The PDK used here is IHP SG13G2 with a modified .lib file: the timing, capacitance and power values were changed, while the .lef, .gds and wire RC files are unchanged. All results below are for the modified .lib, and differ from what the original PDK gives.

[config.mk]
export PLATFORM = ihp-sg13g2
export DESIGN_NAME = shift_scheduler
export DESIGN_NICKNAME = d
export VERILOG_FILES = /design/src/rtl/shift_scheduler.sv
export SDC_FILE = /design/constraint.sdc
export NUM_CORES = 1
export LEC_CHECK = 0
export BUFFER_PORTS_ARGS = -buffer_cell sg13g2_buf_2
export CORE_ASPECT_RATIO = 0.5
export CORE_MARGIN = 22
export CORE_UTILIZATION = 30
export CTS_BUF_LIST = sg13g2_buf_8
export DETAILED_ROUTE_END_ITERATION = 7
export HOLD_SLACK_MARGIN = 0.1
export LIB_FILES = /design/modified/sg13g2_stdcell_typ_1p20V_25C.lib
export PLACE_DENSITY = 0.57
export SYNTH_ARGS = -nofsm -noshare
export SYNTH_HDL_FRONTEND = slang
export SYNTH_SLANG_ARGS = --single-unit
[constraint.sdc]
create_clock -name clk -period 3.5 [get_ports clk]
set_input_delay 0.875 -clock clk [delete_from_list [all_inputs] [get_ports clk]]
set_output_delay 0.875 -clock clk [all_outputs]
set_load 0.02 [all_outputs]
[src/rtl/shift_scheduler.sv]
// ---------------------------------------------------------------------------
// shift_scheduler
//   Shares one 8-bit barrel shifter (max 7 per pass) between two requesters.
//   Each accepted op carries a 5-bit amount (0..31) and is executed as a
//   sequence of shifter passes. The result goes out on a registered
//   valid/ready response port tagged with the issuing requester id.
//
// Handshake rule (request and response ports alike): a transfer happens on
// a rising clk edge where valid and ready are both high. Request-side valid
// may be raised at any time. The response holds rsp_valid, rsp_data and
// rsp_id stable until it is taken.
//
// Ports
//   clk, rst_n                  clock, asynchronous active-low reset
//   req0_valid/ready/data/amount requester 0 op (data 8b, amount 5b)
//   req1_valid/ready/data/amount requester 1 op
//   rsp_valid/ready/data/id     result port (data 8b, id = requester)
//   busy                        high while an op is in SHIFT or RESP
//   dbg_state_o                 current FSM state (0 IDLE, 1 SHIFT, 2 RESP)
// ---------------------------------------------------------------------------

// Single-pass 8-bit shifter. shifterMode: 0 LSL, 1 ROL, 2 LSR, 3 ASR, 4 ROR.
module Shifter_8_bit #(
  parameter int shifterMode = 0
) (
  input  logic [7:0] data_i,
  input  logic [2:0] amount_i,
  output logic [7:0] result_o
);
  logic [3:0] inv_amount;

  // A shift by 8 moves everything out, so amount 0 rotates cleanly.
  assign inv_amount = 4'd8 - {1'b0, amount_i};

  always_comb begin
    case (shifterMode)
      0:       result_o = data_i << amount_i;
      1:       result_o = (data_i << amount_i) | (data_i >> inv_amount);
      2:       result_o = data_i >> amount_i;
      3:       result_o = $unsigned($signed(data_i) >>> amount_i);
      4:       result_o = (data_i >> amount_i) | (data_i << inv_amount);
      default: result_o = data_i;
    endcase
  end
endmodule

module shift_scheduler #(
  parameter int SHIFTER_MODE = 0
) (
  input  logic       clk,
  input  logic       rst_n,
  input  logic       req0_valid,
  output logic       req0_ready,
  input  logic [7:0] req0_data,
  input  logic [4:0] req0_amount,
  input  logic       req1_valid,
  output logic       req1_ready,
  input  logic [7:0] req1_data,
  input  logic [4:0] req1_amount,
  output logic       rsp_valid,
  input  logic       rsp_ready,
  output logic [7:0] rsp_data,
  output logic       rsp_id,
  output logic       busy,
  output logic [1:0] dbg_state_o
);
  typedef enum logic [1:0] {
    IDLE  = 2'd0,
    SHIFT = 2'd1,
    RESP  = 2'd2
  } state_e;

  // Rotations repeat every 8, so only amount[2:0] matters for them.
  localparam logic [4:0] AMOUNT_MASK =
    ((SHIFTER_MODE == 1) || (SHIFTER_MODE == 4)) ? 5'b00111 : 5'b11111;

  state_e     state_q, state_d;
  logic       ptr_q, ptr_d;
  logic [7:0] work_q, work_d;
  logic [4:0] rem_q, rem_d;
  logic       id_q, id_d;
  logic       rsp_valid_q, rsp_valid_d;
  logic [7:0] rsp_data_q, rsp_data_d;
  logic       rsp_id_q, rsp_id_d;

  logic       any_valid;
  logic       grant;
  logic [7:0] grant_data;
  logic [4:0] grant_amount;
  logic [4:0] accept_rem;
  logic [2:0] step;
  logic [4:0] rem_after;
  logic [7:0] shift_res;

  // Round-robin: the pointer only breaks ties, a lone requester always wins.
  assign any_valid    = req0_valid | req1_valid;
  assign grant        = (req0_valid && req1_valid) ? ptr_q : req1_valid;
  assign grant_data   = grant ? req1_data : req0_data;
  assign grant_amount = grant ? req1_amount : req0_amount;
  assign accept_rem   = grant_amount & AMOUNT_MASK;

  // rst_n gates the readies so nothing looks accepted while reset is held.
  assign req0_ready = rst_n && (state_q == IDLE) && any_valid && !grant;
  assign req1_ready = rst_n && (state_q == IDLE) && any_valid && grant;

  assign step      = (rem_q > 5'd7) ? 3'd7 : rem_q[2:0];
  assign rem_after = rem_q - {2'b00, step};

  Shifter_8_bit #(
    .shifterMode(SHIFTER_MODE)
  ) u_shifter (
    .data_i  (work_q),
    .amount_i(step),
    .result_o(shift_res)
  );

  always_comb begin
    state_d     = state_q;
    ptr_d       = ptr_q;
    work_d      = work_q;
    rem_d       = rem_q;
    id_d        = id_q;
    rsp_valid_d = rsp_valid_q;
    rsp_data_d  = rsp_data_q;
    rsp_id_d    = rsp_id_q;
    case (state_q)
      IDLE: begin
        if (any_valid) begin
          work_d = grant_data;
          id_d   = grant;
          rem_d  = accept_rem;
          if (accept_rem != 5'd0) begin
            state_d = SHIFT;
          end else begin
            // Nothing to shift: present the operand unchanged next cycle.
            state_d     = RESP;
            rsp_valid_d = 1'b1;
            rsp_data_d  = grant_data;
            rsp_id_d    = grant;
          end
        end
      end
      SHIFT: begin
        work_d = shift_res;
        rem_d  = rem_after;
        if (rem_after == 5'd0) begin
          state_d     = RESP;
          rsp_valid_d = 1'b1;
          rsp_data_d  = shift_res;
          rsp_id_d    = id_q;
        end
      end
      RESP: begin
        if (rsp_ready) begin
          rsp_valid_d = 1'b0;
          state_d     = IDLE;
          ptr_d       = ~id_q;
        end
      end
      default: state_d = IDLE;
    endcase
  end

  always_ff @(posedge clk or negedge rst_n) begin
    if (!rst_n) begin
      state_q     <= IDLE;
      ptr_q       <= 1'b0;
      work_q      <= 8'h00;
      rem_q       <= 5'd0;
      id_q        <= 1'b0;
      rsp_valid_q <= 1'b0;
      rsp_data_q  <= 8'h00;
      rsp_id_q    <= 1'b0;
    end else begin
      state_q     <= state_d;
      ptr_q       <= ptr_d;
      work_q      <= work_d;
      rem_q       <= rem_d;
      id_q        <= id_d;
      rsp_valid_q <= rsp_valid_d;
      rsp_data_q  <= rsp_data_d;
      rsp_id_q    <= rsp_id_d;
    end
  end

  assign rsp_valid   = rsp_valid_q;
  assign rsp_data    = rsp_data_q;
  assign rsp_id      = rsp_id_q;
  assign busy        = (state_q != IDLE);
  assign dbg_state_o = state_q;
endmodule

[ihp-sg13g2_excerpts/config.mk]
# From ihp-sg13g2/config.mk (excerpt)
# The design's config.mk overrides what is set with ?=.
export DONT_USE_CELLS += \
sg13g2_lgcp_1 \
sg13g2_sighold \
sg13g2_slgcp_1 \
sg13g2_dfrbp_2
export IO_PLACER_V ?= Metal2
export IO_PLACER_H ?= Metal3
export MIN_ROUTING_LAYER    ?= Metal2
export MAX_ROUTING_LAYER    ?= Metal5
[ihp-sg13g2_excerpts/tech.lef]
# From ihp-sg13g2/lef/sg13g2_tech.lef (excerpt)
LAYER Metal1
  TYPE ROUTING ;
  DIRECTION HORIZONTAL ;
  PITCH 0.42 ;
  WIDTH 0.16 ;
END Metal1
LAYER Metal2
  TYPE ROUTING ;
  DIRECTION VERTICAL ;
  PITCH 0.48 ;
  WIDTH 0.20 ;
END Metal2
LAYER Metal3
  TYPE ROUTING ;
  DIRECTION HORIZONTAL ;
  PITCH 0.42 ;
  WIDTH 0.20 ;
END Metal3
LAYER Metal4
  TYPE ROUTING ;
  DIRECTION VERTICAL ;
  PITCH 0.48 ;
  WIDTH 0.20 ;
END Metal4
LAYER Metal5
  TYPE ROUTING ;
  DIRECTION HORIZONTAL ;
  PITCH 0.42 ;
  WIDTH 0.20 ;
END Metal5
# From ihp-sg13g2/lef/sg13g2_stdcell.lef (excerpt)
SITE CoreSite
  CLASS CORE ;
  SIZE 0.48 BY 3.78 ;
END CoreSite
[ihp-sg13g2_excerpts/setRC.tcl]
# From ihp-sg13g2/setRC.tcl (excerpt)
# kohm/um and pF/um, for estimates until the routed wires are extracted.
set_layer_rc -layer Metal2 -resistance 2.53519E-03 -capacitance 1.69121E-04
set_layer_rc -layer Metal3 -resistance 1.54329E-03 -capacitance 1.82832E-04
set_layer_rc -layer Metal4 -resistance 6.31424E-04 -capacitance 1.66454E-04
set_layer_rc -layer Metal5 -resistance 6.84051E-04 -capacitance 8.57431E-05
set_wire_rc -signal -resistance 2.07259E-03 -capacitance 1.73072E-04
set_wire_rc -clock -resistance 2.48603E-03 -capacitance 1.44812E-04
[ihp-sg13g2_excerpts/modified/cells.lib]
/* modified .lib: these are not the original PDK's values */
/* An excerpt, not the whole library; the values are the modified ones that the flow read. Cells:
   for some kinds of gate, the type with the most instances after synthesis of the first run. It
   also covers part of the worst setup path after layout of the first run. Delay tables are given
   for some arcs of that path, cut to the rows and columns near its slews and loads. Further tables
   are examples, with their first few index points only. Other cells, attributes and tables are
   omitted. */
/* /design/modified/sg13g2_stdcell_typ_1p20V_25C.lib (modified) */
library (sg13g2_stdcell_typ_1p20V_25C) {
  delay_model : table_lookup;
  capacitive_load_unit (1,pf);
  leakage_power_unit : "1pW";
  time_unit : "1ns";
  voltage_unit : "1V";
  nom_voltage : 1.2;
  power_lut_template (POWER_7x7ds1) {
    variable_1 : input_transition_time;
    variable_2 : total_output_net_capacitance;
  }
  lu_table_template (TIMING_DELAY_7x7ds1) {
    variable_1 : input_net_transition;
    variable_2 : total_output_net_capacitance;
  }
  power_lut_template (passive_POWER_7x1ds1) {
    variable_1 : input_transition_time;
  }
  cell (sg13g2_a21oi_1) {
    area : 9.072;
    cell_leakage_power : 58.3833;
    pin (Y) {
      direction : "output";
      function : "!((A1*A2)+B1)";
      timing () {
        related_pin : "A1";
        timing_sense : negative_unate;
        timing_type : combinational;
        cell_rise (TIMING_DELAY_7x7ds1) {
          index_1 ("0.0186, 0.0966, 0.174");
          index_2 ("0.001, 0.0234");
          values ( \
            "0.0619215, 0.235888", \
            "0.0958951, 0.278734", \
            "0.114492, 0.314757" \
          );
        }
      }
    }
    pin (A1) {
      direction : "input";
      capacitance : 0.00298378;
    }
    pin (A2) {
      direction : "input";
      capacitance : 0.003019;
    }
    pin (B1) {
      direction : "input";
      capacitance : 0.00284951;
    }
  }
  cell (sg13g2_and2_1) {
    area : 9.072;
    cell_leakage_power : 105.96;
    pin (X) {
      direction : "output";
      function : "(A*B)";
      timing () {
        related_pin : "A";
        timing_sense : positive_unate;
        timing_type : combinational;
        cell_rise (TIMING_DELAY_7x7ds1) {
          index_1 ("0.0186, 0.0966, 0.174");
          index_2 ("0.001, 0.0234");
          values ( \
            "0.0735902, 0.149941", \
            "0.109321, 0.186752", \
            "0.132768, 0.211116" \
          );
        }
      }
    }
    pin (A) {
      direction : "input";
      capacitance : 0.00249171;
    }
    pin (B) {
      direction : "input";
      capacitance : 0.0024854;
    }
  }
  cell (sg13g2_buf_1) {
    area : 7.2576;
    pin (X) {
      direction : "output";
      function : "A";
      timing () {
        related_pin : "A";
        timing_sense : positive_unate;
        timing_type : combinational;
        cell_rise (TIMING_DELAY_7x7ds1) {
          index_1 ("0.0186, 0.0966");
          index_2 ("0.0234, 0.039, 0.0648");
          values ( \
            "0.154522, 0.212914, 0.309297", \
            "0.199966, 0.258453, 0.354685" \
          );
        }
      }
    }
    pin (A) {
      direction : "input";
      capacitance : 0.00244446;
    }
  }
  cell (sg13g2_buf_2) {
    area : 9.072;
    pin (X) {
      direction : "output";
      function : "A";
      timing () {
        related_pin : "A";
        timing_sense : positive_unate;
        timing_type : combinational;
        cell_rise (TIMING_DELAY_7x7ds1) {
          index_1 ("0.0186, 0.0966, 0.174, 0.3294");
          index_2 ("0.001, 0.0468, 0.078");
          values ( \
            "0.0751315, 0.169111, 0.227756", \
            "0.125301, 0.220729, 0.27931", \
            "0.157762, 0.255175, 0.313845", \
            "0.204741, 0.307821, 0.365536" \
          );
        }
      }
    }
    pin (A) {
      direction : "input";
      capacitance : 0.0028288;
    }
  }
  cell (sg13g2_buf_8) {
    area : 23.5872;
    cell_leakage_power : 394.833;
    pin (X) {
      direction : "output";
      function : "A";
    }
    pin (A) {
      direction : "input";
      capacitance : 0.00925104;
    }
  }
  cell (sg13g2_dfrbpq_1) {
    area : 48.9888;
    cell_leakage_power : 326.73;
    pin (Q) {
      direction : "output";
      function : "IQ";
      timing () {
        related_pin : "CLK";
        timing_sense : non_unate;
        timing_type : rising_edge;
        cell_rise (TIMING_DELAY_7x7ds1) {
          index_1 ("0.0186, 0.0966");
          index_2 ("0.001, 0.0234");
          values ( \
            "0.215711, 0.305747", \
            "0.267559, 0.358389" \
          );
        }
      }
    }
    pin (CLK) {
      direction : "input";
      capacitance : 0.00307434;
      internal_power () {
        rise_power (passive_POWER_7x1ds1) {
          index_1 ("0.0186, 0.0966");
          values ( \
            "0.00751182, 0.00724914" \
          );
        }
      }
    }
    pin (D) {
      direction : "input";
      capacitance : 0.00157578;
    }
    pin (RESET_B) {
      direction : "input";
      capacitance : 0.00564619;
    }
    ff (IQ,IQN) {
      clear : "RESET_B'";
      clocked_on : "CLK";
      next_state : "D";
    }
  }
  cell (sg13g2_inv_1) {
    area : 5.4432;
    cell_leakage_power : 56.7029;
    pin (Y) {
      direction : "output";
      function : "!(A)";
      timing () {
        related_pin : "A";
        timing_sense : negative_unate;
        timing_type : combinational;
        cell_fall (TIMING_DELAY_7x7ds1) {
          index_1 ("0.174, 0.3294, 0.6408");
          index_2 ("0.001, 0.0234");
          values ( \
            "0.0493987, 0.148857", \
            "0.0626887, 0.198783", \
            "0.080915, 0.27253" \
          );
        }
      }
    }
    pin (A) {
      direction : "input";
      capacitance : 0.00309685;
    }
  }
  cell (sg13g2_mux2_1) {
    area : 18.144;
    cell_leakage_power : 182.291;
    pin (X) {
      direction : "output";
      function : "(!S*A0)+(S*A1)";
      timing () {
        related_pin : "A0";
        timing_sense : positive_unate;
        timing_type : combinational;
        cell_rise (TIMING_DELAY_7x7ds1) {
          index_1 ("0.0186, 0.0966, 0.174");
          index_2 ("0.001, 0.0234");
          values ( \
            "0.0629876, 0.119291", \
            "0.0913016, 0.14787", \
            "0.110569, 0.16785" \
          );
        }
      }
      internal_power () {
        related_pin : "S";
        rise_power (POWER_7x7ds1) {
          index_1 ("0.0186, 0.0966, 0.174");
          index_2 ("0.001, 0.0234");
          values ( \
            "0.00580913, 0.00605272", \
            "0.00575068, 0.00598191", \
            "0.00573071, 0.00591663" \
          );
        }
      }
    }
    pin (A0) {
      direction : "input";
      capacitance : 0.00286397;
    }
    pin (A1) {
      direction : "input";
      capacitance : 0.00297115;
    }
    pin (S) {
      direction : "input";
      capacitance : 0.00520182;
    }
  }
  cell (sg13g2_nand2_1) {
    area : 7.2576;
    cell_leakage_power : 66.6214;
    pin (Y) {
      direction : "output";
      function : "!(A*B)";
      timing () {
        related_pin : "A";
        timing_sense : negative_unate;
        timing_type : combinational;
        cell_rise (TIMING_DELAY_7x7ds1) {
          index_1 ("0.0186, 0.0966, 0.174");
          index_2 ("0.001, 0.0234");
          values ( \
            "0.0222636, 0.0851231", \
            "0.0428315, 0.126923", \
            "0.0530957, 0.160042" \
          );
        }
      }
    }
    pin (A) {
      direction : "input";
      capacitance : 0.00334768;
    }
    pin (B) {
      direction : "input";
      capacitance : 0.00345462;
    }
  }
  cell (sg13g2_nor2_1) {
    area : 7.2576;
    cell_leakage_power : 72.9727;
    pin (Y) {
      direction : "output";
      function : "!(A+B)";
    }
    pin (A) {
      direction : "input";
      capacitance : 0.00322312;
    }
    pin (B) {
      direction : "input";
      capacitance : 0.0030942;
    }
  }
  cell (sg13g2_nor3_1) {
    area : 9.072;
    pin (Y) {
      direction : "output";
      function : "!(A+B+C)";
      timing () {
        related_pin : "A";
        timing_sense : negative_unate;
        timing_type : combinational;
        cell_rise (TIMING_DELAY_7x7ds1) {
          index_1 ("0.0186, 0.0966");
          index_2 ("0.001, 0.0234");
          values ( \
            "0.0997966, 0.358283", \
            "0.133042, 0.393879" \
          );
        }
      }
    }
    pin (A) {
      direction : "input";
      capacitance : 0.00319164;
    }
    pin (B) {
      direction : "input";
      capacitance : 0.0032036;
    }
    pin (C) {
      direction : "input";
      capacitance : 0.00307269;
    }
  }
  cell (sg13g2_o21ai_1) {
    area : 9.072;
    cell_leakage_power : 130.439;
    pin (Y) {
      direction : "output";
      function : "!((A1+A2)*B1)";
      timing () {
        related_pin : "A1";
        timing_sense : negative_unate;
        timing_type : combinational;
        cell_rise (TIMING_DELAY_7x7ds1) {
          index_1 ("0.0186, 0.0966, 0.174");
          index_2 ("0.001, 0.0234");
          values ( \
            "0.0895676, 0.29966", \
            "0.127767, 0.343083", \
            "0.152605, 0.380245" \
          );
        }
      }
      internal_power () {
        related_pin : "B1";
        rise_power (POWER_7x7ds1) {
          index_1 ("0.0186, 0.0966, 0.174");
          index_2 ("0.001, 0.0234, 0.039");
          values ( \
            "0.00157079, 0.00204713, 0.00204006", \
            "0.00142854, 0.00182821, 0.00186435", \
            "0.00156606, 0.00169404, 0.00182051" \
          );
        }
      }
    }
    pin (A1) {
      direction : "input";
      capacitance : 0.00428187;
    }
    pin (A2) {
      direction : "input";
      capacitance : 0.00424256;
    }
    pin (B1) {
      direction : "input";
      capacitance : 0.00407623;
    }
  }
  cell (sg13g2_or2_1) {
    area : 9.072;
    cell_leakage_power : 63.1923;
    pin (X) {
      direction : "output";
      function : "(A+B)";
      timing () {
        related_pin : "A";
        timing_sense : positive_unate;
        timing_type : combinational;
        cell_rise (TIMING_DELAY_7x7ds1) {
          index_1 ("0.0186, 0.0966, 0.174");
          index_2 ("0.001, 0.0234, 0.039");
          values ( \
            "0.043966, 0.095426, 0.129304", \
            "0.0729537, 0.124822, 0.158741", \
            "0.0916477, 0.144194, 0.178081" \
          );
        }
      }
    }
    pin (A) {
      direction : "input";
      capacitance : 0.00306125;
    }
    pin (B) {
      direction : "input";
      capacitance : 0.00284843;
    }
  }
}
Results with the modified .lib:
Yosys cells after proc, flatten, opt, wreduce, memory -nomap -nowiden --
Cells that the tools add are included. Widths: inputs -> output; s select.
Operators by class: add/sub/neg operators 1, multipliers 0, div/mod/pow operators 0, magnitude comparators 1, equal/unequal tests 6, shift-type cells 1, mux-type cells 26, bitwise operators 2, reduce and logical (&&, ||, !) cells 18
Operators by type and width (number):
- $mux 8 | 5
- $pmux 8 s2 | 2
- $mux 5 | 2
- $pmux 5 s2 | 1
- $mux 1 | 8
- $mux 2 | 4
- $ne 2x2->1 const B | 4
- $shl 8x3->8 | 1
- $pmux 2 s3 | 1
- $reduce_and 2->1 | 3
- $gt 5x3->1 const B | 1
- $logic_and 1x1->1 | 5
- $logic_not 5->1 | 1
- $reduce_and 5->1 | 1
- $reduce_bool 5->1 | 1
- $sub 5x3->5 | 1
- $reduce_and 4->1 | 1
- $reduce_bool 2->1 | 2
- $mux 3 | 1
- $pmux 1 s3 | 1
- $reduce_and 3->1 | 1
- $reduce_bool 3->1 | 1
- $eq 2x1->1 const B | 1
- $eq 2x2->1 const B | 1
- 5 further kinds | 5
Storage, ports and cells: flip-flop bits (word level) 27, bits in latches 0, bits in writable memories 0, ROM bits 0, input bits 31, output and inout bits 15, word-level logic and storage cells 63, memories 0

Depth between registers and ports, before layout --
Gate-level depths: netlist of the first run.
word-level depth 7, depth in mapped cells 8, gate-level depth less buffers 6

Cells and area by module --
A second synthesis of the first run with hierarchy kept.
Second synthesis, totals: cells, all modules 193, area total of the unflattened synthesis 3153.1 sq um
Modules (own cells, without submodules):
- shift_scheduler | instances 1, cells each 161, area an instance 2757.7 sq um, sequential area each 1322.7 sq um
- Shifter_8_bit | instances 1, cells each 32, area an instance 395.4 sq um, sequential area each 0.0 sq um

Least setup slack after synthesis of the first run --
Ideal clock, no wire load.
path type input to output, start point input req0_valid, end point output req0_ready, arrival 1653 ps, data required time 2625 ps, setup slack 972 ps, cell stages on the path 5, path buffers 2, path through inv_1 > o21ai_1 > buf_2 > buf_4 > and3_1
Between the ends: cells in the longest elaborated chain, start to end 4, elaborated cells between the ends (all ways) 6, classes of those cells 1 x mux; 1 x bitwise; 4 x reduce/logical
Ends and longest elaborated chain:
- start, declared | RTL line 52 | input logic req0_valid,
- $logic_and 1x1->1 | RTL line 97 | assign grant = (req0_valid && req1_valid) ? ptr_q : req1_valid;
- $mux 1 | RTL line 97
- $logic_not 1->1 | RTL line 103 | assign req0_ready = rst_n && (state_q == IDLE) && any_valid && !grant;
- $logic_and 1x1->1 * | RTL line 103
- end, declared | RTL line 53 | output logic req0_ready,
Every way passes the cells marked *; elsewhere a longest branch is shown, timed or not.

Worst setup path in the final report of the first run --
start point input rst_n, end point output req1_ready
Between the ends: cells in the longest elaborated chain, start to end 3
Ends and longest elaborated chain:
- start, declared | RTL line 51 | input logic rst_n,
- $logic_and 1x1->1 (3 in series) | RTL line 104 | assign req1_ready = rst_n && (state_q == IDLE) && any_valid && grant;
- end, declared | RTL line 57 | output logic req1_ready,
Every way passes these cells.

Cells and area after synthesis of the first run, for the excerpt's cell types --
Cells by type:
- mux2_1 | number 33, area of all instances 598.8 sq um
- dfrbpq_1 | number 27, area of all instances 1322.7 sq um
- o21ai_1 | number 26, area of all instances 235.9 sq um
- nand2_1 | number 16, area of all instances 116.1 sq um
- nor2_1 | number 12, area of all instances 87.1 sq um
- a21oi_1 | number 8, area of all instances 72.6 sq um
- nor3_1 | number 7, area of all instances 63.5 sq um
- inv_1 | number 6, area of all instances 32.7 sq um
- buf_8 | number 3, area of all instances 70.8 sq um
- buf_2 | number 3, area of all instances 27.2 sq um
- or2_1 | number 3, area of all instances 27.2 sq um
- and2_1 | number 2, area of all instances 18.1 sq um
- buf_1 | number 2, area of all instances 14.5 sq um
- other types (15) | number 41, area of all instances 447.9 sq um
- total | number 189, area of all instances 3135.0 sq um

Cell delays on the worst setup path of the routed design of the first run --
With extracted wires. A load is pins plus wire; the timer also models wire resistance, so a delay can differ from the table's value at that load.
Start of the path: path type input to output, input arrival 0.8750 ns
Arcs:
- buf_2 | pins A to X, edge in and out rise to rise, input wire delay 0.0000 ns, input slew 0.0001 ns, fanout 4, load capacitance 0.0235 pF, arc delay 0.1091 ns
- buf_1 | pins A to X, edge in and out rise to rise, input wire delay 0.0005 ns, input slew 0.0763 ns, fanout 6, load capacitance 0.0418 pF, arc delay 0.2566 ns
- inv_1 | pins A to Y, edge in and out rise to fall, input wire delay 0.0000 ns, input slew 0.2346 ns, fanout 1, load capacitance 0.0039 pF, arc delay 0.0694 ns
- nor3_1 | pins A to Y, edge in and out fall to rise, input wire delay 0.0000 ns, input slew 0.0507 ns, fanout 1, load capacitance 0.0049 pF, arc delay 0.1590 ns
- buf_2 | pins A to X, edge in and out rise to rise, input wire delay 0.0000 ns, input slew 0.1496 ns, fanout 1, load capacitance 0.0249 pF, arc delay 0.1977 ns
End of the path: arrival 1.6680 ns, data required time 2.6250 ns, setup slack 0.9570 ns

Results with the modified .lib:
==> metrics, run 1 <==
crit path DAT=1.67 ns; Final Net Count=277; worst hold stages=1; synth warn=1; Slew headroom=0.867; maximum vdd drop=0.00324 V; RSZ-0062 raised after global routing=false; Storage cell area=1320 um2; WL final=just over 7 mm; CTS tree=done; Final HPWL DP=5.96 mm; WS Path Type=input port to output port; DR WL/cell=29.3 um; status=finished, final reports clean; Die Span Y=116 um; Clock Sinks=27; global routing usage on Metal3=0.0780; sequential share of the synthesized area=0.422; ANT cells=0; initial antenna violation count=0; DP Worst Slack=0.787 ns; setup repair bufs after CTS=0; insertion delay to the later sink of the worst-skew pair=0.20 ns; Final period util=0.727; worst r2r path cells=7; P per Cell Area=342 nW/um2; Hold Vio Cnt, Final=0; Lkg Pwr=218 nW; Tapcell Cnt=0; Post-Syn Area=approximately 3100 um2; Total Routing Usage GR=0.0441; vias per cell=a little over 6; area of the core=9830 um2; power share of the sequential group=0.406; CTS Hold Buffers Added=0; Metal2 GRT Util=0.101; Period minus WS final=2.54 ns; CTS resizes=0; CTS Root Cell=buf_8; CTS Buf Count=5; clk slew on worst S/H paths=0.04 ns; Metal4 Use GR=0; Critical Path End Type=output port; CP Launch Type=input port; number of remaining DRC errors=0; FP Rows=18; multi-input logic area=1640 um2; max-fanout violation count=0; Avg Cell Area, Syn=16.6 um2; Clk network pwr share=0.127; Detailed Routing Iterations Pass 1=4; worst setup margin=0.957 ns; Worst Hold Class=flop to flop; clock tree buffer depth=2; vias in the first global route=1682; area delta synth->final=15.9%; max_cap viols=0; H-tree depth=2; initial drt markers=62; Net Sw Frac=0.425; busiest grt layer=Metal2; final setup violation count=0; ANT nets after route=0; combinational share of power=0.467; cell count after synthesis=189; final setup skew=0.00324 ns; Layout fillers=643; Ports=between 40 and 50; Synth Register Bits=27; die area=21900 um2; grt ovf=0; most frequent cells in the layout=buf_2, mux2_1, dfrbpq_1; GP Congestion=0.542; fraction of layout cells with a size suffix above 1=0.237; max-slew violation count=0; Die Wd=~190 um; most common cell after layout, fill and taps aside=buf_2; first-pass GRT wire length=11.2 mm; Distinct cells, synth=28; # port buffers=between 40 and 50; Setup TNS=0 ns; Data required, critical path=2.62 ns; maximum clock rate=0.393 GHz; initial core utilization=0.319; pin count of the biggest net entering global routing=9; worst slew pin tran=~0.33 ns; internal power=a little over 0.7 mW; Post-Syn Nets=220; worst-path maximum fanout=6; total number of vias=1522; NetSw=0.528 mW
## power by group through the flow
stage	clock network, mW	registers, mW	logic (mW)
global placement	0	0.508	0.578
detailed placement	0	0.509	0.581
global route	0.170	0.521	0.649
finish	0.157	0.504	0.580
CTS	0.160	0.506	0.585
floorplan	0	0.521	0.410
## flip-flops by register name, summed over array words and instances, names as in the netlist
| name | flops |
|---|---|
| rsp_valid | 1 |
| rsp_id | 1 |
| rem_q | 5 |
| ptr_q | 1 |
| id_q | 1 |
| work_q | 8 |
| dbg_state_o | 2 |
| rsp_data | 8 |
## stage by stage
step / hold WS, ns / instances / area [um2] / total power, mW / utilization
2_1_floorplan: 0.357 / 189 / 3140 / 0.931 / -
3_3_place_gp: 0.371 / 239 / 3510 / 1.09 / 0.357
3_5_place_dp: 0.375 / 239 / 3510 / 1.09 / 0.357
4_1_cts: 0.390 / 245 / 3630 / 1.25 / 0.370
5_1_grt: 0.405 / 245 / 3630 / 1.34 / 0.370
6_report: 0.385 / 245 / 3630 / 1.24 / 0.370
## cells in the mapped netlist
master     n  share of area
nand2_2    1         0.0035
or2_1      3         0.0087
nor3_2     1         0.0052
nand2b_1   4          0.012
nor2_1    12          0.028
and2_1     2         0.0058
nor2_2     3          0.010
nor2b_2    2         0.0081
a21oi_1    8          0.023
buf_4      2         0.0093
inv_1      6          0.010
dfrbpq_1  27           0.42
buf_1      2         0.0046
or2_2      1         0.0035
nand2_1   16          0.037
nor4_1     2         0.0069
buf_2      3         0.0087
o21ai_1   26          0.075
nand3b_1   2         0.0081
mux2_1    33           0.19
buf_8      3          0.023
nor3_1     7          0.020
a221oi_1   2         0.0093
nand3_1    5          0.014
a22oi_1    7          0.024
a21o_1     1         0.0041
and3_1     1         0.0041
nor2b_1    7          0.020
## critical path: stages
cell    delay, ns
buf_2        0.11
buf_1        0.26
inv_1        0.07
nor3_1       0.16
buf_2        0.20
## metal layers
layer	up-vias	wire length [um]
Metal5	-	0
Metal4	0	62
Metal3	13	3500
Metal1	805	-
Metal2	704	3610
## logic make-up after synthesis
logic type	count (synthesis)	share of synthesized area
AO/OA/AOI/OAI	44	0.136
buffers and inverters	16	0.0556
flip-flops	27	0.422
multiplexers	33	0.191
AND/OR/NAND/NOR	69	0.196
## final cells by class
cell class,instances,area share
sequential,27,0.364
multi-input combinational,146,0.451
clock buffer,5,0.0325
timing repair buffer,60,0.142
clock inverter,1,0.00150
inverter,6,0.00899
## final timing paths
path | start | endpoint | slack (ns)
worst max register to register | ptr_q | rsp_data[7] | 1.52
worst min register to register | rsp_data[1] | rsp_data[1] | 0.39
max in group asynchronous | rst_n | rsp_data[1] | 1.75
worst min-delay path | rsp_data[1] | rsp_data[1] | 0.39
worst max-delay path | rst_n | req1_ready | 0.96
min in group asynchronous | rst_n | rem_q[2] | 0.94
Note: power is estimated with default switching activity, not from simulation.
==> run 2: changes to the inputs <==
==> constraint.sdc (replaced) <==
create_clock -name clk -period 2.7 [get_ports clk]
set_input_delay 0.675 -clock clk [delete_from_list [all_inputs] [get_ports clk]]
set_output_delay 0.675 -clock clk [all_outputs]
set_load 0.02 [all_outputs]
Results with the modified .lib:
==> run 2 against run 1 <==
Compared with the run above:
- total power increased by 30%
- wire length decreased by 0.42%
- critical path depth is 4 higher
- global-route usage is essentially flat
- largest power group unchanged
- worst hold slack lost 0.0024 ns
- flip-flop and latch count did not move
==> metrics, run 2 (synthesis results as in run 1) <==
area delta synth->final=15.8% (about the same); ANT nets after route=0 (unchanged); Crit-path slowest cell=buf_1; Final HPWL DP=5.82 mm (-2.3%); maximum vdd drop=0.00312 V (-3.8%); Tapcell Cnt=0 (unchanged); pin count of the biggest net entering global routing=9 (unchanged); CTS Root Cell=buf_8; vias per cell=6.20 (-0.25%); NetSw=0.681 mW (+29%); Die Span Y=116 um (unchanged); Detailed Routing Iterations Pass 1=4 (unchanged); GP Congestion=0.531 (-1.9%); Die Wd=189 um (unchanged); Worst path most repeated cell=o21ai_1; most common cell after layout, fill and taps aside=buf_2; worst r2r path cells=7 (unchanged); Hold Vio Cnt, Final=0 (unchanged); final setup violation count=0 (unchanged); total number of vias=1512 (-0.66%); max_cap viols=0 (unchanged); Final period util=0.789; die area=21900 um2 (unchanged); WS Path Type=input port to flop; Final Net Count=276 (-0.36%); Slew headroom=0.851 (-0.0160); crit path DAT=2.18 ns (+0.51 ns); DR WL/cell=29.3 um (about the same); combinational share of power=0.460 (-0.007); Data required, critical path=2.75 ns (+0.13 ns); grt ovf=0 (unchanged); Net Sw Frac=0.424 (-0.00108); CTS Hold Buffers Added=0 (unchanged); number of remaining DRC errors=0 (unchanged); initial drt markers=108 (+74%); Period minus WS final=2.13 ns; initial antenna violation count=0 (unchanged); worst slew pin tran=0.375 ns (+0.0401 ns); fraction of layout cells with a size suffix above 1=0.246 (+0.00917); max-fanout violation count=0 (unchanged); power share of the sequential group=0.411 (+0.005); Util after Layout=0.369 (-0.000370); CTS Buf Count=5 (unchanged); max-slew violation count=0 (unchanged); final setup skew=0.00318 ns (-0.0000602 ns); Setup TNS=0 ns (unchanged); # port buffers=45 (unchanged); crit path cell chain=buf_2, inv_1, o21ai_1, buf_1, buf_2, mux2_1, o21ai_1, o21ai_1, mux2_1; slowest stage delay, CP=0.30 ns (+0.04 ns); clock tree buffer depth=2 (unchanged); RSZ-0062 raised after global routing=false; worst-path maximum fanout=7 (+1); internal power=0.927 mW (+30%); H-tree depth=2 (unchanged); Critical Path End Type=flop; Ports=46 (unchanged); CTS tree=done; WL final=7.14 mm (-0.42%); P per Cell Area=443 nW/um2 (+30%); vias in the first global route=1669 (-0.77%); area of the core=9830 um2 (unchanged); status=finished, final reports clean; FP Rows=18 (unchanged); first-pass GRT wire length=11.1 mm (-1.2%); Clock Sinks=27 (unchanged); ANT cells=0 (unchanged); insertion delay to the later sink of the worst-skew pair=0.21 ns (about the same); Clk network pwr share=0.129 (+0.002); CTS resizes=0 (unchanged); Total Routing Usage GR=0.0442 (+0.000133); clk slew on worst S/H paths=0.04 ns (about the same); initial core utilization=0.319 (unchanged); most frequent cells in the layout=buf_2, mux2_1, dfrbpq_1; CP Launch Type=input port; maximum clock rate=0.469 GHz; register-to-register setup slack=0.88 ns (-0.64 ns); setup repair bufs after CTS=0 (unchanged); worst hold stages=1 (unchanged); Worst Hold Class=flop to flop; Lkg Pwr=216 nW (-1.2%)
==> run 2: cell count changes in the layout (fill, tap and decap cells not counted) <==
cell | before | now
buf_2 | 45 | 47
buf_1 | 15 | 12
==> run 2: layout make-up <==
type                       instances  area (um2)
fill                             664        6200
sequential                        27        1320
timing repair buffer              59         513
clock inverter                     1        5.44
clock buffer                       5         118
multi-input combinational        146        1640
inverter                           6        32.7
==> run 2: critical path: cells and delay by family <==
kind / cells / cell delay (ns)
buffers and inverters: 4 / 0.68
AOI/OAI and AO/OA: 3 / 0.55
muxes: 2 / 0.28
==> run 2: power groups by stage <==
stage | combinational (mW) | clock [mW] | sequential (mW)
2_1_floorplan | 0.532 | 0 | 0.675
3_3_place_gp | 0.732 | 0 | 0.667
3_5_place_dp | 0.746 | 0 | 0.669
4_1_cts | 0.749 | 0.211 | 0.665
5_1_grt | 0.823 | 0.223 | 0.684
6_report | 0.739 | 0.208 | 0.661
==> run 2: stage by stage <==
step / cell area, um2 / power, mW / hold slack [ns] / std cells / setup slack [ns]
global route: 3630 / 1.73 / 0.402 / 244 / 0.450
global placement: 3510 / 1.40 / 0.370 / 238 / 0.418
CTS: 3630 / 1.63 / 0.388 / 244 / 0.569
floorplan: 3140 / 1.21 / 0.357 / 189 / 0.572
detailed placement: 3510 / 1.41 / 0.369 / 238 / 0.348
finish: 3630 / 1.61 / 0.383 / 244 / 0.569
==> run 2: final timing paths <==
| check | startpoint | end |
|---|---|---|
| setup reg to reg | ptr_q | rsp_data[6] |
| max in group asynchronous | rst_n | work_q[6] |
| setup / recovery | req0_valid | rsp_data[6] |
| hold / removal | rsp_data[0] | rsp_data[0] |
| hold reg to reg | rsp_data[0] | rsp_data[0] |
| min in group asynchronous | rst_n | rem_q[1] |
==> run 2: layer usage <==
metal,track usage,vias to the layer above,wire (um)
Metal5,0,-,0
Metal3,0.0755,16,3400
Metal2,0.105,695,3700
Metal4,0,0,48
Metal1,-,801,-
==> run 3: changes to the inputs <==
--- a/config.mk
+++ b/config.mk
@@ -5,6 +5,7 @@
 export SDC_FILE = /design/constraint.sdc
 export NUM_CORES = 1
 export LEC_CHECK = 0
+export ABC_AREA = 1
 export BUFFER_PORTS_ARGS = -buffer_cell sg13g2_buf_2
 export CORE_ASPECT_RATIO = 0.5
 export CORE_MARGIN = 22
==> constraint.sdc (replaced) <==
create_clock -name clk -period 2 [get_ports clk]
set_input_delay 0.5 -clock clk [delete_from_list [all_inputs] [get_ports clk]]
set_output_delay 0.5 -clock clk [all_outputs]
set_load 0.02 [all_outputs]
Results with the modified .lib:
==> run 3 against run 2 <==
Compared with the run above:
- synthesized cell count up 40%
- core utilization down 0.62 points
- register-to-register slack worse by 0.49 ns
- setup slack worse by 0.33 ns
- global-route usage about the same
- clock power up 33%
- sequential share of layout area down 2.1 points
- die area up 3.3%
- sequential power up 33%
- cell count up 32%
- synthesized area up 4.7%
- total power up 40%
==> metrics, run 3 <==
status=finished, final reports clean; Design Area, Final=3860 um2 (+6.2%); most frequent cell after synthesis=nand2_1; CTS Hold Buffers Added=0 (unchanged); Power, Total=2.26 mW (+40%); final setup skew=0.00582 ns (+0.00264 ns); area of the core=10600 um2 (+8.0%); Data required, critical path=1.50 ns (-1.25 ns); Final Net Count=355 (+29%); sequential share of the synthesized area=0.403 (-0.0191); Slew headroom=0.861 (+0.0101); CP Launch Type=input port; top-area cell type share of the netlist area=0.403 (-0.0191); clk slew on worst S/H paths=0.04 ns (about the same); initial core utilization=0.309 (-0.00964); grt ovf=0 (unchanged); first-pass GRT wire length=11.6 mm (+4.3%); worst-path maximum fanout=7 (unchanged); Storage cell area=1320 um2 (unchanged); Synth Register Bits=27 (unchanged); Die Span Y=118 um (+1.5%); Distinct cells, synth=21 (-25%); synth warn=1 (unchanged); area delta synth->final=17.4%; Setup TNS=0 ns (unchanged); Total Routing Usage GR=0.0442 (-0.0000626); most frequent cells in the layout=nand2_1, buf_2, nand3_1; FP Rows=19 (+1); clock tree buffer depth=2 (unchanged); RSZ-0062 raised after global routing=false; post-synth top area cell=dfrbpq_1; Clk network pwr share=0.122 (-0.007); NetSw=1.07 mW (+57%); insertion delay to the later sink of the worst-skew pair=0.21 ns (about the same); Die Wd=192 um (+1.8%); max_cap viols=0 (unchanged); DR WL/cell=22.5 um (-23%); worst setup margin=0.234 ns (-0.335 ns); most used flip-flop cell after synthesis=dfrbpq_1; pin count of the biggest net entering global routing=9 (unchanged); Layout fillers=745 (+12%); number of remaining DRC errors=0 (unchanged); ANT nets after route=0 (unchanged); Ports=46 (unchanged); Critical Path End Type=output port; Post-Syn Area=3280 um2 (+4.7%); WS Path Type=input port to output port; ANT cells=0 (unchanged); multi-input logic area=1720 um2 (+4.8%); power share of the sequential group=0.389 (-0.022); max-fanout violation count=0 (unchanged); Worst Hold Class=flop to flop; # port buffers=45 (unchanged); origin of the critical flop-to-flop path=ptr_q; total number of vias=1752 (+16%); GP Congestion=0.514 (-3.3%); DP Worst Slack=0.0930 ns (-0.255 ns); worst hold stages=2 (+1); vias in the first global route=1908 (+14%); P per Cell Area=585 nW/um2 (+32%); internal power=1.18 mW (+28%); CTS Root Cell=buf_8; WL final=7.26 mm (+1.7%); worst slew pin tran=0.349 ns (-0.0253 ns); Final period util=0.883; CTS Buf Count=5 (unchanged); combinational share of power=0.489 (+0.029); cell count after synthesis=264 (+40%); Final HPWL DP=6.12 mm (+5.2%); Clock Sinks=27 (unchanged); H-tree depth=2 (unchanged); setup repair bufs after CTS=0 (unchanged); most common cell after layout, fill and taps aside=nand2_1; Post-synth top cells=nand2_1, nand3_1, inv_1; Tapcell Cnt=0 (unchanged); maximum vdd drop=0.00746 V (+140%); Detailed Routing Iterations Pass 1=4 (unchanged); vias per cell=5.42 (-12%); die area=22600 um2 (+3.3%); crit path DAT=1.27 ns (-0.91 ns); initial drt markers=84 (-22%); Lkg Pwr=234 nW (+8.6%); register-to-register setup slack=0.39 ns (-0.49 ns); final setup violation count=0 (unchanged); reg-to-reg endpoint=rsp_data[2]; dpl cell area=3730 um2 (+6.4%); fraction of layout cells with a size suffix above 1=0.204 (-0.0416); CTS resizes=0 (unchanged); Net Sw Frac=0.475 (+0.0511); Hold Startpoint=rsp_data[0]; maximum clock rate=~0.57 GHz; Hold Vio Cnt, Final=0 (unchanged); hold endpoint=rsp_data[0]; Avg Cell Area, Syn=12.4 um2 (-25%); final hold slack=0.377 ns (-0.00641 ns); worst r2r path cells=14 (+7); Post-Syn Nets=295 (+34%); initial antenna violation count=0 (unchanged); CTS tree=done; synth top area cells=dfrbpq_1, nand2_1, nand3_1; Period minus WS final=approximately 1.8 ns; max-slew violation count=0 (unchanged)
==> run 3: cell types whose count changed after synthesis, sizes merged, moves of 7 or more <==
cell / delta
nand2: +81
nand2b: +21
nor3: -7
nand3: +39
mux2: -30
o21ai: -14
inv: +24
nor2b: -9
==> run 3: metrics by stage <==
step,std cells,utilization
final,323,0.363
after global routing,323,0.363
after CTS,323,0.363
after detailed placement,317,0.352
after global placement,317,0.352
after floorplan,264,-
==> run 3: critical path: stages <==
cell,delay (ns)
buf_2,0.09
nand2_2,0.06
nand2_2,0.11
inv_1,0.14
nand2_1,0.10
nor2_1,0.10
buf_2,0.17
==> run 3: layer usage <==
metal / wire (um) / share of wire / global-route usage
Metal5: 0 / 0 / 0
Metal4: 69 / 0.0095 / 0
Metal3: 3290 / 0.45 / 0.0744
Metal2: 3900 / 0.54 / 0.106
==> run 3: kinds of logic (layout without fill, tap and decap cells) <==
group                  count (synthesis)  count (layout)  share of synthesized area
multiplexers                           3               3                     0.0166
AND/OR/NAND/NOR                      182             182                      0.457
AO/OA/AOI/OAI                         17              17                     0.0486
buffers and inverters                 35              94                     0.0746
flip-flops                            27              27                      0.403
==> run 3: worst max path at each step <==
stage	startpoint	to	slack [ns]	cells after the start
after floorplan	req0_valid	req0_ready	0.31	5
after global placement	req0_valid	rsp_data[1]	0.18	14
after detailed placement	req0_valid	rsp_data[2]	0.09	14
after CTS	req0_valid	req1_ready	0.23	7
after global routing	dbg_state_o[1]	req0_ready	0.11	4
final	req0_valid	req1_ready	0.23	7
==> run 3: area by class of cell <==
class | count | area share
clock buffer | 5 | 0.0306
clock inverter | 1 | 0.00141
inverter | 30 | 0.0442
multi-input combinational | 202 | 0.445
sequential | 27 | 0.343
timing repair buffer | 58 | 0.136
==> run 3: power by group through the flow <==
| stage | clock (mW) | sequential [mW] | combinational, mW |
|---|---|---|---|
| after CTS | 0.284 | 0.879 | 1.12 |
| after detailed placement | 0 | 0.884 | 1.11 |
| final | 0.276 | 0.877 | 1.10 |
| after floorplan | 0 | 0.914 | 0.736 |
| after global placement | 0 | 0.881 | 1.10 |
| after global routing | 0.304 | 0.901 | 1.27 |
